===== src/rtl/aes_round_ctrl.sv =====
// Round sequencer for the AES-128 encryption datapath: drives state-register
// load, round-enable and final-round bypass around a registered mix_column stage.
module aes_round_ctrl #(
  parameter int NROUNDS = 10,
  parameter int MIX_LAT = 1
) (
  input  logic       clk,
  input  logic       rst,
  input  logic       in_valid,
  output logic       in_ready,
  output logic       out_valid,
  input  logic       out_ready,
  output logic       dp_load,
  output logic       dp_round_en,
  output logic       dp_final,
  output logic [3:0] round_num,
  output logic       busy
);

  // state | meaning
  // IDLE  | waiting for a block request
  // LOAD  | state register <- plaintext ^ key
  // MIX   | waiting MIX_LAT cycles for the mix_column register
  // ADDKEY| state register <- add-round-key output
  // FINAL | last round, mix_column bypassed
  // DONE  | ciphertext valid, waiting for consumer
  typedef enum logic [2:0] {
    S_IDLE, S_LOAD, S_MIX, S_ADDKEY, S_FINAL, S_DONE
  } state_t;

  localparam logic [3:0] LAST_ROUND = 4'(NROUNDS - 1);
  localparam logic [3:0] ROUND_MAX  = 4'(NROUNDS);
  localparam logic [1:0] MIX_LAST   = 2'(MIX_LAT - 1);

  state_t     state_q, state_d;
  logic [3:0] round_q, round_d;
  logic [1:0] mix_cnt_q, mix_cnt_d;
  logic       idle_q, out_valid_q, load_q, round_en_q, final_q, busy_q;
  logic       accept;

  // out_valid_q is high exactly in DONE, so this is IDLE | (DONE & out_ready)
  assign in_ready = idle_q | (out_valid_q & out_ready);
  assign accept   = in_valid & in_ready;

  always_comb begin
    state_d   = state_q;
    round_d   = round_q;
    mix_cnt_d = mix_cnt_q;
    case (state_q)
      S_IDLE: begin
        if (accept) state_d = S_LOAD;
      end
      S_LOAD: begin
        state_d   = S_MIX;
        round_d   = 4'd1;
        mix_cnt_d = 2'd0;
      end
      S_MIX: begin
        mix_cnt_d = mix_cnt_q + 2'd1;
        if (mix_cnt_q == MIX_LAST) state_d = S_ADDKEY;
      end
      S_ADDKEY: begin
        if (round_q == LAST_ROUND) begin
          state_d = S_FINAL;
          round_d = ROUND_MAX;
        end else begin
          state_d   = S_MIX;
          round_d   = round_q + 4'd1;
          mix_cnt_d = 2'd0;
        end
      end
      S_FINAL: begin
        state_d = S_DONE;
      end
      S_DONE: begin
        if (out_ready) begin
          state_d = in_valid ? S_LOAD : S_IDLE;
          round_d = 4'd0;
        end
      end
      default: begin
        state_d = S_IDLE;
        round_d = 4'd0;
      end
    endcase
  end

  always_ff @(posedge clk) begin
    if (rst) begin
      state_q     <= S_IDLE;
      round_q     <= 4'd0;
      mix_cnt_q   <= 2'd0;
      idle_q      <= 1'b1;
      out_valid_q <= 1'b0;
      load_q      <= 1'b0;
      round_en_q  <= 1'b0;
      final_q     <= 1'b0;
      busy_q      <= 1'b0;
    end else begin
      state_q     <= state_d;
      round_q     <= round_d;
      mix_cnt_q   <= mix_cnt_d;
      idle_q      <= (state_d == S_IDLE);
      out_valid_q <= (state_d == S_DONE);
      load_q      <= (state_d == S_LOAD);
      round_en_q  <= (state_d == S_ADDKEY) || (state_d == S_FINAL);
      final_q     <= (state_d == S_FINAL);
      busy_q      <= (state_d == S_LOAD) || (state_d == S_MIX) ||
                     (state_d == S_ADDKEY) || (state_d == S_FINAL);
    end
  end

  assign out_valid   = out_valid_q;
  assign dp_load     = load_q;
  assign dp_round_en = round_en_q;
  assign dp_final    = final_q;
  assign round_num   = round_q;
  assign busy        = busy_q;

endmodule


===== config.mk =====
export PLATFORM = ihp-sg13g2
export DESIGN_NAME = aes_round_ctrl
export DESIGN_NICKNAME = d
export VERILOG_FILES = /design/src/rtl/aes_round_ctrl.sv
export SDC_FILE = /design/constraint.sdc
export NUM_CORES = 1
export LEC_CHECK = 0
export BUFFER_PORTS_ARGS = -buffer_cell sg13g2_buf_2
export CAP_MARGIN = 40
export CORE_AREA = 20 20 83 86
export DETAILED_ROUTE_END_ITERATION = 10
export DIE_AREA = 0 0 103 106
export GPL_TIMING_DRIVEN = 0
export HOLD_SLACK_MARGIN = 0.06
export PLACE_DENSITY_LB_ADDON = 0.05
export SYNTH_ARGS = -nofsm -noshare
export SYNTH_HDL_FRONTEND = slang
export SYNTH_SLANG_ARGS = --single-unit

===== constraint.sdc =====
create_clock -name clk -period 1.99 [get_ports clk]
set_input_delay 0.0995 -clock clk [delete_from_list [all_inputs] [get_ports clk]]
set_output_delay 0.0995 -clock clk [all_outputs]
set_load 0.03 [all_outputs]

===== ihp-sg13g2_excerpts/config.mk =====
# Excerpt of ihp-sg13g2/config.mk
# The design's config.mk overrides what is set with ?=.
export DONT_USE_CELLS += \
sg13g2_lgcp_1 \
sg13g2_sighold \
sg13g2_slgcp_1 \
sg13g2_dfrbp_2
export IO_PLACER_V ?= Metal2
export IO_PLACER_H ?= Metal3
export MIN_ROUTING_LAYER    ?= Metal2
export MAX_ROUTING_LAYER    ?= Metal5

===== ihp-sg13g2_excerpts/tech.lef =====
# Excerpt of ihp-sg13g2/lef/sg13g2_tech.lef
LAYER Metal1
  TYPE ROUTING ;
  DIRECTION HORIZONTAL ;
  PITCH 0.42 ;
  WIDTH 0.16 ;
END Metal1
LAYER Metal2
  TYPE ROUTING ;
  DIRECTION VERTICAL ;
  PITCH 0.48 ;
  WIDTH 0.20 ;
END Metal2
LAYER Metal3
  TYPE ROUTING ;
  DIRECTION HORIZONTAL ;
  PITCH 0.42 ;
  WIDTH 0.20 ;
END Metal3
LAYER Metal4
  TYPE ROUTING ;
  DIRECTION VERTICAL ;
  PITCH 0.48 ;
  WIDTH 0.20 ;
END Metal4
LAYER Metal5
  TYPE ROUTING ;
  DIRECTION HORIZONTAL ;
  PITCH 0.42 ;
  WIDTH 0.20 ;
END Metal5
# Excerpt of ihp-sg13g2/lef/sg13g2_stdcell.lef
SITE CoreSite
  CLASS CORE ;
  SIZE 0.48 BY 3.78 ;
END CoreSite

===== ihp-sg13g2_excerpts/setRC.tcl =====
# Excerpt of ihp-sg13g2/setRC.tcl
# Resistance in kohm and capacitance in pF, per um of wire. Final timing uses extracted values instead.
set_layer_rc -layer Metal2 -resistance 2.53519E-03 -capacitance 1.69121E-04
set_layer_rc -layer Metal3 -resistance 1.54329E-03 -capacitance 1.82832E-04
set_layer_rc -layer Metal4 -resistance 6.31424E-04 -capacitance 1.66454E-04
set_layer_rc -layer Metal5 -resistance 6.84051E-04 -capacitance 8.57431E-05
set_wire_rc -signal -resistance 2.07259E-03 -capacitance 1.73072E-04
set_wire_rc -clock -resistance 2.48603E-03 -capacitance 1.44812E-04

===== ihp-sg13g2_excerpts/cells.lib =====
/* Parts of the Liberty data used for synthesis and timing (excerpt, values as in the source). It
   holds, for a selection of cell families, the type with the most total area after synthesis of run
   1. Some cells of the worst setup path after layout of run 1 are included. Delay tables are given
   for some arcs of that path. The other tables are samples, cut to their first index points. Other
   cells, attributes and tables are omitted. */
/* ihp-sg13g2/lib/sg13g2_stdcell_typ_1p20V_25C.lib */
library (sg13g2_stdcell_typ_1p20V_25C) {
  delay_model : table_lookup;
  capacitive_load_unit (1,pf);
  leakage_power_unit : "1pW";
  time_unit : "1ns";
  voltage_unit : "1V";
  nom_temperature : 25;
  nom_voltage : 1.2;
  operating_conditions (sg13g2_stdcell_typ_1p20V_25C) {
    process : 1;
    temperature : 25;
    voltage : 1.2;
  }
  power_lut_template (POWER_7x7ds1) {
    variable_1 : input_transition_time;
    variable_2 : total_output_net_capacitance;
  }
  lu_table_template (TIMING_DELAY_7x7ds1) {
    variable_1 : input_net_transition;
    variable_2 : total_output_net_capacitance;
  }
  power_lut_template (passive_POWER_7x1ds1) {
    variable_1 : input_transition_time;
  }
  cell (sg13g2_a21oi_1) {
    area : 9.072;
    cell_leakage_power : 114.477;
    pin (Y) {
      direction : "output";
      function : "!((A1*A2)+B1)";
      internal_power () {
        related_pin : "B1";
        rise_power (POWER_7x7ds1) {
          index_1 ("0.0186, 0.0966, 0.174");
          index_2 ("0.001, 0.0234");
          values ( \
            "0.00220478, 0.00264468", \
            "0.00214634, 0.00240001", \
            "0.00229774, 0.00232475" \
          );
        }
      }
    }
    pin (A1) {
      direction : "input";
      capacitance : 0.00301392;
    }
    pin (A2) {
      direction : "input";
      capacitance : 0.00304949;
    }
    pin (B1) {
      direction : "input";
      capacitance : 0.00287829;
    }
  }
  cell (sg13g2_buf_8) {
    area : 23.5872;
    cell_leakage_power : 692.69;
    pin (X) {
      direction : "output";
      function : "A";
    }
    pin (A) {
      direction : "input";
      capacitance : 0.00856578;
    }
  }
  cell (sg13g2_dfrbpq_1) {
    area : 48.9888;
    cell_leakage_power : 510.516;
    pin (Q) {
      direction : "output";
      function : "IQ";
      timing () {
        related_pin : "CLK";
        timing_sense : non_unate;
        timing_type : rising_edge;
        cell_rise (TIMING_DELAY_7x7ds1) {
          index_1 ("0.0186, 0.0966, 0.174, 0.3294, 0.6408, 1.263, 2.5074");
          index_2 ("0.001, 0.0234, 0.039, 0.0648, 0.108, 0.18, 0.3");
          values ( \
            "0.156312, 0.221556, 0.264872, 0.336742, 0.456284, 0.655461, 0.98727", \
            "0.193883, 0.259702, 0.303134, 0.374646, 0.494267, 0.693571, 1.02603", \
            "0.219552, 0.28525, 0.328671, 0.400172, 0.519756, 0.718981, 1.05283", \
            "0.258003, 0.323679, 0.367198, 0.438686, 0.558207, 0.75734, 1.0894", \
            "0.313349, 0.378983, 0.422406, 0.494019, 0.613563, 0.812697, 1.14462", \
            "0.389671, 0.455303, 0.498808, 0.570266, 0.689911, 0.889149, 1.22102", \
            "0.492522, 0.55849, 0.601935, 0.673454, 0.793027, 0.992345, 1.32417" \
          );
        }
      }
    }
    pin (CLK) {
      direction : "input";
      capacitance : 0.00276968;
      internal_power () {
        rise_power (passive_POWER_7x1ds1) {
          index_1 ("0.0186, 0.0966, 0.174");
          values ( \
            "0.0110468, 0.0106605, 0.0106869" \
          );
        }
      }
    }
    pin (D) {
      direction : "input";
      capacitance : 0.00141962;
    }
    pin (RESET_B) {
      direction : "input";
      capacitance : 0.00508666;
    }
    ff (IQ,IQN) {
      clear : "RESET_B'";
      clocked_on : "CLK";
      next_state : "D";
    }
  }
  cell (sg13g2_nand3b_1) {
    area : 12.7008;
    pin (Y) {
      direction : "output";
      function : "!(!A_N*B*C)";
      timing () {
        related_pin : "C";
        timing_sense : negative_unate;
        timing_type : combinational;
        cell_fall (TIMING_DELAY_7x7ds1) {
          index_1 ("0.0186, 0.0966, 0.174, 0.3294, 0.6408, 1.263, 2.5074");
          index_2 ("0.001, 0.0234, 0.039, 0.0648, 0.108, 0.18, 0.3");
          values ( \
            "0.0602347, 0.196311, 0.289526, 0.443685, 0.701302, 1.13078, 1.84671", \
            "0.0852217, 0.226951, 0.320666, 0.475036, 0.733121, 1.16292, 1.87931", \
            "0.10193, 0.253028, 0.347963, 0.502714, 0.761096, 1.19073, 1.90678", \
            "0.125252, 0.297875, 0.3982, 0.556315, 0.81563, 1.24579, 1.96327", \
            "0.156048, 0.372453, 0.48493, 0.655241, 0.923731, 1.35708, 2.07363", \
            "0.194118, 0.488339, 0.623842, 0.820704, 1.115, 1.57035, 2.29791", \
            "0.252543, 0.653643, 0.835225, 1.07949, 1.42691, 1.93549, 2.71271" \
          );
        }
      }
    }
    pin (A_N) {
      direction : "input";
      capacitance : 0.00222256;
    }
    pin (B) {
      direction : "input";
      capacitance : 0.00297309;
    }
    pin (C) {
      direction : "input";
      capacitance : 0.00298984;
    }
  }
}

== After elaboration in Yosys (flattened, before gate mapping) ==
Cells that the tools add are included.
W data, S select, Z words.
Cells by class
  bitwise logic cells: 4
  multiplexer cells: 11
  equal/unequal tests: 13
  add/sub/neg operators: 2
  reductions and logical operators: 11
  div/mod/pow operators: 0
  order comparisons: 0
  $mul: 0
  shift-type cells: 0
Operators with widths (number)
  $pmux W3 S6: 1
  $pmux W4 S4: 1
  $eq A3 B2 Y1 const B: 4
  $eq A3 B3 Y1 const B: 4
  $mux W3: 4
  $mux W4: 2
  $eq A3 B1 Y1 const B: 2
  $logic_not A3 Y1: 2
  $pmux W2 S3: 1
  $add A4 B1 Y4 const B: 1
  $eq A4 B4 Y1 const B: 1
  $logic_or A1 B1 Y1: 4
  $ne A2 B2 Y1 const B: 2
  $reduce_and A2 Y1: 2
  $reduce_bool A3 Y1: 1
  $reduce_or A3 Y1: 1
  $add A2 B1 Y2 const B: 1
  $and A1 B1 Y1: 2
  $logic_not A2 Y1: 1
  $mux W2: 1
  $mux W1: 1
  $not A1 Y1: 1
  $or A1 B1 Y1: 1
Storage, ports and cells
  memory bits (writable): 0
  word-level logic and storage cells: 50
  flip-flop bits (word level): 15
  output and inout bits: 10
  memories: 0
  ROM bits: 0
  input port bits: 4
  bits in latches: 0

== Depth between registers and ports, before layout ==
Gate-level depths: netlist of run 1.
  word-level depth: 9
  depth in mapped cells: 5
  depth with buffers taken out: 4

== Worst setup path after synthesis of run 1 ==
No wires, ideal clock.
  path type: flip-flop to flip-flop
  start point: reg out_valid_q (netlist: out_valid)
  end point: reg load_q (netlist: dp_load)
  setup time: 0.120 ns
  clock period less this slack: 0.911 ns
  arrival time: 0.791 ns
  buffers on the path: 0
  cell stages (with the launch flop): 5
  path slack: 1.079 ns
  required time: 1.870 ns
  cells stage by stage: dfrbpq_1 -> a21o_1 -> nand3_1 -> nand3_1 -> and4_1
Between the ends
  longest elaborated chain between the ends: 6
Ends and longest elaborated chain
  start, declared: line 38  | logic idle_q, out_valid_q, load_q, round_en_q, final_q, busy_q;
  start signal, assigned: line 104  | out_valid_q <= (state_d == S_DONE);
  $and A1 B1 Y1: line 42  | assign in_ready = idle_q | (out_valid_q & out_ready);
  $or A1 B1 Y1: line 42
  via in_ready: line 10  | output logic in_ready,
  $and A1 B1 Y1: line 43  | assign accept = in_valid & in_ready;
  $mux W3: line 51  | if (accept) state_d = S_LOAD;
  $pmux W3 S6: line 49  | case (state_q)
  $eq A3 B1 Y1: line 105  | load_q <= (state_d == S_LOAD);
  end signal, assigned: line 105
  end, declared: line 38
The timed path passes the listed nets, and every way through them passes these cells.
A chain may end at the register's enable or synchronous reset.

== Worst setup path in the final report of run 1 ==
  start point: reg state_q[0]
  end point: reg round_q[3] (netlist: round_num[3])
Between the ends
  longest elaborated chain between the ends: 4
  elaborated cells on any way between the ends: 11
  those cells by class: eq/ne (6); mux (1); bitwise (1); reduce/logical (3)
Ends and longest elaborated chain
  start, declared: line 35  | state_t state_q, state_d;
  start signal, assigned: line 100  | state_q <= state_d;
  branches (longest 4 deep; another with $pmux W4 S4)
  end signal, assigned: line 101  | round_q <= round_d;
  end, declared: line 36  | logic [3:0] round_q, round_d;
Several ways; the timed one is not identified.

== Cells and area after synthesis of run 1, for the excerpt's cell types ==
Instances and area
  dfrbpq_1: number 15, total area 734.8 um^2
  a21oi_1: number 11, total area 99.8 um^2
  buf_8: number 3, total area 70.8 um^2
  nand3b_1: number 2, total area 25.4 um^2
  other types (19): number 55, total area 491.7 um^2
  all cells: number 86, total area 1422.5 um^2

== Slew, load and delay along the final worst setup path of run 1 ==
With extracted wires. A load is pins plus wire; the timer also models wire resistance, so a delay can differ from the table's value at that load.
Start of the path
  path type: flip-flop to flip-flop
  launch clock arrival: 0.1844 ns
Arcs
  dfrbpq_1: pins CLK->Q, edge in and out rise->rise, wire delay to the input 0.0000 ns, input slew 0.0585 ns, output load 0.0256 pF, arc delay 0.2468 ns
  buf_8: pins A->X, edge in and out rise->rise, wire delay to the input 0.0004 ns, input slew 0.1096 ns, output load 0.0117 pF, arc delay 0.1021 ns
  buf_1: pins A->X, edge in and out rise->rise, wire delay to the input 0.0000 ns, input slew 0.0238 ns, output load 0.0336 pF, arc delay 0.1458 ns
  nand3b_1: pins B->Y, edge in and out rise->fall, wire delay to the input 0.0003 ns, input slew 0.1422 ns, output load 0.0216 pF, arc delay 0.2316 ns
  nor2_2: pins A->Y, edge in and out fall->rise, wire delay to the input 0.0004 ns, input slew 0.2072 ns, output load 0.0100 pF, arc delay 0.1144 ns
  nand3b_1: pins C->Y, edge in and out rise->fall, wire delay to the input 0.0001 ns, input slew 0.0768 ns, output load 0.0043 pF, arc delay 0.0996 ns
  a21oi_1: pins A2->Y, edge in and out fall->rise, wire delay to the input 0.0000 ns, input slew 0.0698 ns, output load 0.0040 pF, arc delay 0.0913 ns
End of the path
  arrival time: 1.2171 ns
  required time: 2.0437 ns
  path slack: 0.8266 ns

==> results of run 1 <==
## power by group through the flow
stage,combinational [mW],sequential [mW],clock (mW)
3_3_place_gp,0.0799,0.443,0
5_1_grt,0.0917,0.438,0.140
4_1_cts,0.0819,0.437,0.126
3_5_place_dp,0.0815,0.443,0
2_1_floorplan,0.0502,0.449,0
6_report,0.0828,0.437,0.121
## cell usage in the layout, fill, tap and decap left out, drive strengths merged, types with 3 or more instances in the layout
master,n
nor2,9
nand2,7
nand3,5
nor2b,6
a21oi,11
nor4,3
dfrbpq,15
inv,5
o21ai,4
tiehi,15
and2,3
buf,26
## stage by stage
stage | utilization | area, µm² | cells
floorplan | - | 1520 | 100
global placement | 0.435 | 1640 | 113
detailed placement | 0.443 | 1670 | 117
CTS | 0.456 | 1720 | 123
global route | 0.461 | 1740 | 124
finish | 0.461 | 1740 | 124
## logic make-up after synthesis
family | synth area share
flip-flops | 0.517
AO/OA/AOI/OAI | 0.131
buffers and inverters | 0.0702
AND/OR/NAND/NOR | 0.277
other | 0.00510
## timing repair
item	4_1_cts	5_1_grt
hold endpoints to repair	0	1
hold buffers	0	1
setup buffers	0	0
setup endpoints to repair	0	0
## state kept, by name, summed over array words and instances (netlist names)
signal and flops:
busy 1, dp_final 1, dp_load 1, dp_round_en 1, idle_q 1, mix_cnt_q 2
out_valid 1, round_num 4, state_q 3
## layer usage
metal / wire (µm) / GRT usage
Metal5: 0 / 0
Metal2: 1310 / 0.0855
Metal3: 1170 / 0.0596
Metal4: 14 / 0
## path summary, 6_finish.rpt
path                              startpoint           end  slack (ns)  cells past startpoint
worst max-delay path              state_q[0]  round_num[3]        0.83                      6
worst min-delay path                in_valid          busy        0.15                      3
worst max register to register    state_q[0]  round_num[3]        0.83                      6
worst min register to register  round_num[3]  round_num[3]        0.35                      2
## area by class of cell
cell class | count | area (µm²) | area share
timing repair buffer | 18 | 163 | 0.0939
multi-input combinational | 62 | 581 | 0.334
clock buffer | 5 | 45.4 | 0.0261
buffer | 4 | 78.0 | 0.0449
sequential | 15 | 735 | 0.423
clock inverter | 1 | 5.44 | 0.00313
inverter | 4 | 21.8 | 0.0125
tie | 15 | 109 | 0.0626
## worst register-to-register path: cells and delay by family (launching register included)
kind,cells,stage delay [ns]
flip-flops,1,0.25
AND/OR/NAND/NOR,3,0.44
AO/OA/AOI/OAI,1,0.09
buffers and inverters,2,0.25
==> metrics.yaml, run 1 <==
logic_synthesis:
  yosysTopAreaCellShare: 0.517
  ys_ff_latch: 15
  synth.area.top_cells: "dfrbpq_1 52%, a21oi_1 7.0%, buf_8 5.0%, nor2_1 4.1%, nor2b_1 3.8%"
  ys.flop_type: "dfrbpq_1"
  ys_seq_area_frac: 0.517
  yosysWarnings: 1
  avgSynthCellArea_um2: 16.5
  synth_cell_type_count: 23
  syn_area_um2: 1420
  synth.most_common_cell: "dfrbpq_1"
  synth_cells: 86
  yosys.area.top_type: "dfrbpq_1"
  synth_commonest_cells: "15 x dfrbpq_1, 11 x a21oi_1, 8 x nor2_1"
sta:
  fin_skew_ns: 0.0116
  fin_crit_ns: 1.16
  setup_viol: 0
  post-route-period-util: 0.585
  worst_hold_slack_ns: 0.148
  relSlewSlack: 0.917
  tns_ns: 0
  hold_viol: 0
  rsz0062_at_grt: "false"
  worst_slew_pin_slew_ns: 0.207
  drv_fanout: 0
  max_freq_ghz: 0.860
  timing.final.ws_setup_ns: 0.827
  drv_slew: 0
clock_tree:
  cts_buffer_depth: 2
  cts_buffers: 5
  clk_pin_slew_worst_paths_ns: 0.06
  cts_tree: "done"
  clockRootBuffer: "buf_2"
  h-tree-depth: 2
  ctsResizeCount: 0
  clock-sinks: 15
  clock_latency_ns: 0.18
grt:
  grt_pass1_wl_um: 4110
  grt_pass1_vias: 720
  grt_overflow: 0
  track_usage: 0.0354
  antenna_found_initial: 0
  grt_max_degree: 9
power:
  p_switching_uw: 126
  irDropWorstVdd_mv: 1.80
  seqPwrFrac: 0.682
  combPwrFrac: 0.129
  leakage_nw: 132
  sw_frac_of_total: 0.196
  total_power_uw: 641
  powerDensity_nw_per_um2: 369
  clockPowerShare: 0.189
  p_int_uw: 515
finish:
  nFillCells: 240
  antenna_cells: 0
  final_net_count: 129
  drive_gt1_frac: 0.185
  area_growth_pct: 22.2
flow_run:
  drv_cap: 0
detailed_routing:
  drt_wl_total_um: 2490
  firstDrtPassIters: 4
  drt-initial-drc-count: 43
  final_antenna_net_count: 0
  drc: 0
  via_per_inst: 5.45
  vias: 676
  wl_per_cell_um: 20.1
placement:
  pre_cts_slack_ns: 0.869
  portBuffers: 13
  place.gp.congestion: 0.488
  place.detailed.hpwl_um: 1960
floorplanning:
  rows: 16
  die_height_um: 106
  core_area_um2: 3770
  die_w_um: 103
  ios: 14
  taps: 0
  initial_core_util: 0.377
  dieArea_um2: 10900
worst_setup_path:
  crit_slowest_cell: "dfrbpq_1"
  critPathArrivalTime_ns: 1.22
  critPathMostFrequentCell: "nand3b_1"
  cp-start-kind: "register"
  crit_family: "simple AND/OR/NAND/NOR gates"
  crit_chain: "buf_8 > buf_1 > nand3b_1 > nor2_2 > nand3b_1 > a21oi_1"
  required_ns: 2.04
  critPathKind: "reg2reg"
  cp-end-kind: "register"
  cp_max_fo: 8
  max_stage_delay_ns: 0.25
  path_buf_inv: 2
outcome:
  status: "complete, no violations"
worst_hold_path:
  hp-class: "in2reg"
No activity file was read; power rests on OpenSTA's default activity.
==> run 2: changes to the inputs <==
--- a/config.mk
+++ b/config.mk
@@ -5,6 +5,7 @@
 export SDC_FILE = /design/constraint.sdc
 export NUM_CORES = 1
 export LEC_CHECK = 0
+export ABC_AREA = 1
 export BUFFER_PORTS_ARGS = -buffer_cell sg13g2_buf_2
 export CAP_MARGIN = 40
 export CORE_AREA = 20 20 83 86
==> constraint.sdc (replaced) <==
create_clock -name clk -period 1.1 [get_ports clk]
set_input_delay 0.055 -clock clk [delete_from_list [all_inputs] [get_ports clk]]
set_output_delay 0.055 -clock clk [all_outputs]
set_load 0.03 [all_outputs]
==> run 2 against run 1 <==
Net effect:
- critical endpoint is now busy
- largest power group unchanged
- non-clock buffer count is 7 lower
- critical path depth grew 2
- power grew 110%
==> metrics.yaml, run 2 <==
logic_synthesis:
  yosysTopAreaCellShare: 0.535
  ys_seq_area_frac: 0.535
  synth.most_common_cell: "nand2_1"
  ys_ff_latch: 15
  avgSynthCellArea_um2: 15.8
  syn_area_um2: 1370
  ys.flop_type: "dfrbpq_1"
  yosysWarnings: 1
  yosys.area.top_type: "dfrbpq_1"
  synth.area.top_cells: "dfrbpq_1 54%, nand2_1 8.5%, a21oi_1 5.3%, nor2_1 3.7%, inv_1 3.6%"
  synth_cells: 87
  synth_commonest_cells: "16 x nand2_1, 15 x dfrbpq_1, 9 x inv_1"
  synth_cell_type_count: 24
floorplanning:
  initial_core_util: 0.364
  die_height_um: 106
  taps: 0
  ios: 14
  die_w_um: 103
  rows: 16
  dieArea_um2: 10900
  core_area_um2: 3770
worst_setup_path:
  cp_max_fo: 6
  critPathMostFrequentCell: "nand2_2"
  required_ns: 1.17
  cp-start-kind: "register"
  cp.depth: 8
  rr_worst_depth: 8
  crit_chain: "inv_4 > nor3_2 > nand2_2 > nor2_2 > nor2_1 > nand2_2 > nand3_1 > nand2_1"
  path_buf_inv: 1
  cp-end-kind: "register"
  crit_family: "simple AND/OR/NAND/NOR gates"
  r2r_slack_ns: 0.18
  critPathKind: "reg2reg"
  crit_slowest_cell: "dfrbpq_1"
  critPathArrivalTime_ns: 0.99
  max_stage_delay_ns: 0.27
sta:
  timing.final.ws_setup_ns: 0.180
  relSlewSlack: 0.929
  worst_hold_slack_ns: 0.132
  drv_fanout: 0
  fin_skew_ns: 0.00528
  max_freq_ghz: 1.09
  setup_viol: 0
  rsz0062_at_grt: "false"
  hold_viol: 0
  fin_crit_ns: 0.920
  post-route-period-util: 0.836
  drv_slew: 0
  worst_slew_pin_slew_ns: 0.178
  tns_ns: 0
finish:
  antenna_cells: 0
  final_net_count: 126
  drive_gt1_frac: 0.248
  post-route-util: 0.439
  final_cell_mix: "17 x buf_2, 16 x nand2_1, 15 x dfrbpq_1, 15 x tiehi, 10 x inv_1"
  area_growth_pct: 20.7
  layout_commonest_cell: "buf_2"
  largest_reg_flops: 4
power:
  combPwrFrac: 0.201
  sw_frac_of_total: 0.244
  p_switching_uw: 331
  clockPowerShare: 0.158
  p_int_mw: 1.02
  irDropWorstVdd_mv: 4.23
  powerDensity_nw_per_um2: 817
  leakage_nw: 134
  seqPwrFrac: 0.642
  total_power_mw: 1.36
grt:
  grt_max_degree: 9
  grt_overflow: 0
  track_usage: 0.0309
  antenna_found_initial: 0
  grt_pass1_vias: 624
  grt_pass1_wl_um: 3470
clock_tree:
  clock-sinks: 15
  h-tree-depth: 2
  clk_pin_slew_worst_paths_ns: 0.05
  clockRootBuffer: "buf_2"
  cts_buffer_depth: 2
  clock_latency_ns: 0.19
  postCtsSetupRepairBufs: 0
  cts_buffers: 5
  ctsResizeCount: 0
  cts_tree: "done"
detailed_routing:
  drt_wl_total_um: 2120
  vias: 595
  drt-initial-drc-count: 24
  firstDrtPassIters: 3
  wl_per_cell_um: 17.5
  drc: 0
  final_antenna_net_count: 0
  via_per_inst: 4.92
placement:
  place.detailed.hpwl_um: 1630
  portBuffers: 12
  place.gp.congestion: 0.473
  pre_cts_slack_ns: 0.197
outcome:
  status: "complete, no violations"
flow_run:
  drv_cap: 0
worst_hold_path:
  hp-class: "in2reg"
  hold_depth: 5
-- run 2: changes by cell type in the layout (fill, tap and decap cells not counted), moves of 3 or more --
cell     before  now
inv_1         5   10
buf_1         5    1
a21oi_1      11    8
nor2b_1       6    1
nand2_2       0    3
buf_8         3    0
and2_1        3    0
nor4_1        3    0
nand2_1       7   16
-- run 2: stage by stage --
step | instance area [µm²] | instances
floorplan | 1480 | 101
global placement | 1580 | 113
detailed placement | 1590 | 114
CTS | 1660 | 121
global route | 1660 | 121
finish | 1660 | 121
-- run 2: path summary, 6_finish.rpt --
path,startpoint,endpoint
worst max register to register,state_q[1],busy
worst max-delay path,state_q[1],busy
worst min register to register,mix_cnt_q[0],mix_cnt_q[0]
worst min-delay path,in_valid,state_q[0]
-- run 2: cell families (layout without fill, tap and decap cells) --
logic type             after synthesis  count (layout)  share of synthesized area
AO/OA/AOI/OAI                       13              13                     0.0938
XOR/XNOR                             2               2                     0.0211
buffers and inverters               13              33                     0.0674
flip-flops                          15              15                      0.535
other                                1              15                    0.00528
AND/OR/NAND/NOR                     43              43                      0.277
-- run 2: routing by layer --
metal   vias to the layer above  share of wire  track usage  wire [µm]
Metal5                        -              0            0          0
Metal4                        0         0.0047            0         10
Metal3                        2           0.48       0.0510       1020
Metal2                      254           0.51       0.0763       1090
Metal1                      339              -            -          -
-- run 2: area by class of cell --
cell class / count / area (µm²)
inverters: 12 / 78.0
tie cells: 15 / 109
flip-flops and latches: 15 / 735
fillers: 258 / 2120
multi-input cells: 58 / 539
repair buffers: 14 / 132
clock buffers: 5 / 45.4
plain buffers: 1 / 14.5
clock inverters: 1 / 5.44
-- run 2: power by group through the flow --
stage               Clock [mW]  Sequential (mW)  Combinational (mW)
finish                   0.214            0.870               0.272
floorplan                    0            0.907               0.170
detailed placement           0            0.880               0.274
global placement             0            0.879               0.273
global route             0.249            0.874               0.308
CTS                      0.225            0.870               0.278
-- run 2: what timing repair did --
action	CTS	global route
endpoints found under the hold margin	2	0
setup endpoints to repair	0	0
hold buffers	1	0
-- run 2: worst reg2reg max path, stage by stage, from the launching register on --
cell	delay [ns]
dfrbpq_1	0.27
inv_4	0.04
nor3_2	0.11
nand2_2	0.08
nor2_2	0.07
nor2_1	0.05
nand2_2	0.04
nand3_1	0.09
nand2_1	0.05
==> run 3: changes to the inputs <==
==> constraint.sdc (replaced) <==
create_clock -name clk -period 0.9 [get_ports clk]
set_input_delay 0.045 -clock clk [delete_from_list [all_inputs] [get_ports clk]]
set_output_delay 0.045 -clock clk [all_outputs]
set_load 0.03 [all_outputs]
==> run 3 against run 2 <==
Net effect:
- combinational power is 38% higher
- design area is 4.8% higher
- critical path depth stayed put
- largest cell class unchanged
==> metrics.yaml, run 3 (synthesis results as in run 2) <==
outcome:
  status: "complete, no violations"
floorplanning:
  ios: 14
  die_w_um: 103
  core_area_um2: 3770
  dieArea_um2: 10900
  die_height_um: 106
  taps: 0
  rows: 16
  initial_core_util: 0.364
clock_tree:
  cts_buffers: 5
  clockRootBuffer: "buf_2"
  h-tree-depth: 2
  cts_buffer_depth: 2
  clk_pin_slew_worst_paths_ns: 0.05
  clock_latency_ns: 0.18
  cts_tree: "done"
  clock-sinks: 15
detailed_routing:
  firstDrtPassIters: 2
  drt-initial-drc-count: 20
  wl_metal4_um: 0
  via_per_inst: 4.90
  wl_per_cell_um: 17.5
  vias: 627
  drt-metal2-wl_um: 1200
  wl_metal3_um: 1040
  drc: 0
  final_antenna_net_count: 0
  drt_wl_total_um: 2240
sta:
  setup_viol: 0
  tns_ns: 0
  timing.final.ws_setup_ns: 0.0333
  rsz0062_at_grt: "true"
  max_freq_ghz: 1.15
  drv_slew: 0
  hold_viol: 0
  fin_skew_ns: 0.00515
  worst_slew_pin_slew_ns: 0.183
  drv_fanout: 0
  fin_crit_ns: 0.867
  post-route-period-util: 0.963
  relSlewSlack: 0.927
worst_setup_path:
  cp_max_fo: 6
  r2r_slack_ns: 0.03
  crit_slowest_cell: "dfrbpq_2"
  reg2reg_from: "state_q[1]"
  critPathKind: "reg2reg"
  required_ns: 0.97
  crit_chain: "inv_4 > nor3_2 > nand2_2 > nor2_2 > nor2_2 > nand2_2 > nand3_1 > nand2_1"
  critPathArrivalTime_ns: 0.93
  cp-startpoint: "state_q[1]"
  cp-start-kind: "register"
  max_stage_delay_ns: 0.23
  cp-end-kind: "register"
placement:
  place.gp.congestion: 0.473
  place.detailed.hpwl_um: 1710
  placed_cells: 114
  portBuffers: 12
  pre_cts_slack_ns: -0.0325
power:
  powerDensity_nw_per_um2: 980
  leakage_nw: 130
  irDropWorstVdd_mv: 4.53
  total_power_mw: 1.70
grt:
  grt_pass1_vias: 636
  grt_max_degree: 9
  grt_pass1_wl_um: 3620
  antenna_found_initial: 0
  grt_overflow: 0
  track_usage: 0.0317
worst_hold_path:
  hp-start: "in_valid"
  hp-class: "in2reg"
finish:
  fin_cells: 128
  largest_reg_flops: 4
  drive_gt1_frac: 0.328
  final_net_count: 133
  antenna_cells: 0
  final_cell_mix: "17 x buf_2, 15 x tiehi, 14 x nand2_1"
  area_growth_pct: 26.6
  layout_commonest_cell: "buf_2"
flow_run:
  drv_cap: 0
run 3: changes by cell type in the layout (fill, tap and decap cells not counted), sizes merged:
cell | previous run | this run
buf | 19 | 26
run 3: what timing repair did:
action | CTS | global route
pin swaps | 1 | 3
gates cloned | 0 | 0
hold buffers | 1 | 0
hold endpoints to repair | 2 | 0
endpoints found under the setup margin | 8 | 12
setup buffers | 0 | 7
resized for setup | 4 | 7
run 3: routing by layer:
metal   track usage  vias to the layer above  part of all wire
Metal5            0                        -                 0
Metal4            0                        0                 0
Metal3       0.0540                        0              0.46
Metal2       0.0759                      271              0.54
Metal1            -                      356                 -
run 3: path summary, 6_finish.rpt:
kind                            cells after the start            to
worst max-delay path                                8          busy
worst min-delay path                                5    state_q[0]
worst max register to register                      8          busy
worst min register to register                      2  mix_cnt_q[1]
run 3: worst max-delay path, delay by kind of cell (launching register included):
kind	cells	cell delay, ns
buffers and inverters	1	0.03
AND/OR/NAND/NOR	7	0.49
flip-flops	1	0.23
run 3: cell type report:
type                            count  area [µm²]
Tie cell                           15         109
Buffer                              1        14.5
Sequential cell                    15         746
Inverter                           12        81.6
Clock inverter                      1        5.44
Fill cell                         249        2040
Timing Repair Buffer               21         183
Clock buffer                        5        45.4
Multi-Input combinational cell     58         553
run 3: through the flow:
step / hold WS [ns] / utilization / area (µm²)
after floorplan: 0.201 / - / 1480
after global placement: 0.233 / 0.420 / 1590
after detailed placement: 0.193 / 0.422 / 1590
after CTS: 0.121 / 0.442 / 1670
after global routing: 0.128 / 0.461 / 1740
final: 0.125 / 0.461 / 1740
run 3: power breakdown:
group	switching, mW	internal (mW)
combinational	0.232	0.144
clock	0.148	0.113
sequential	0.0432	1.02
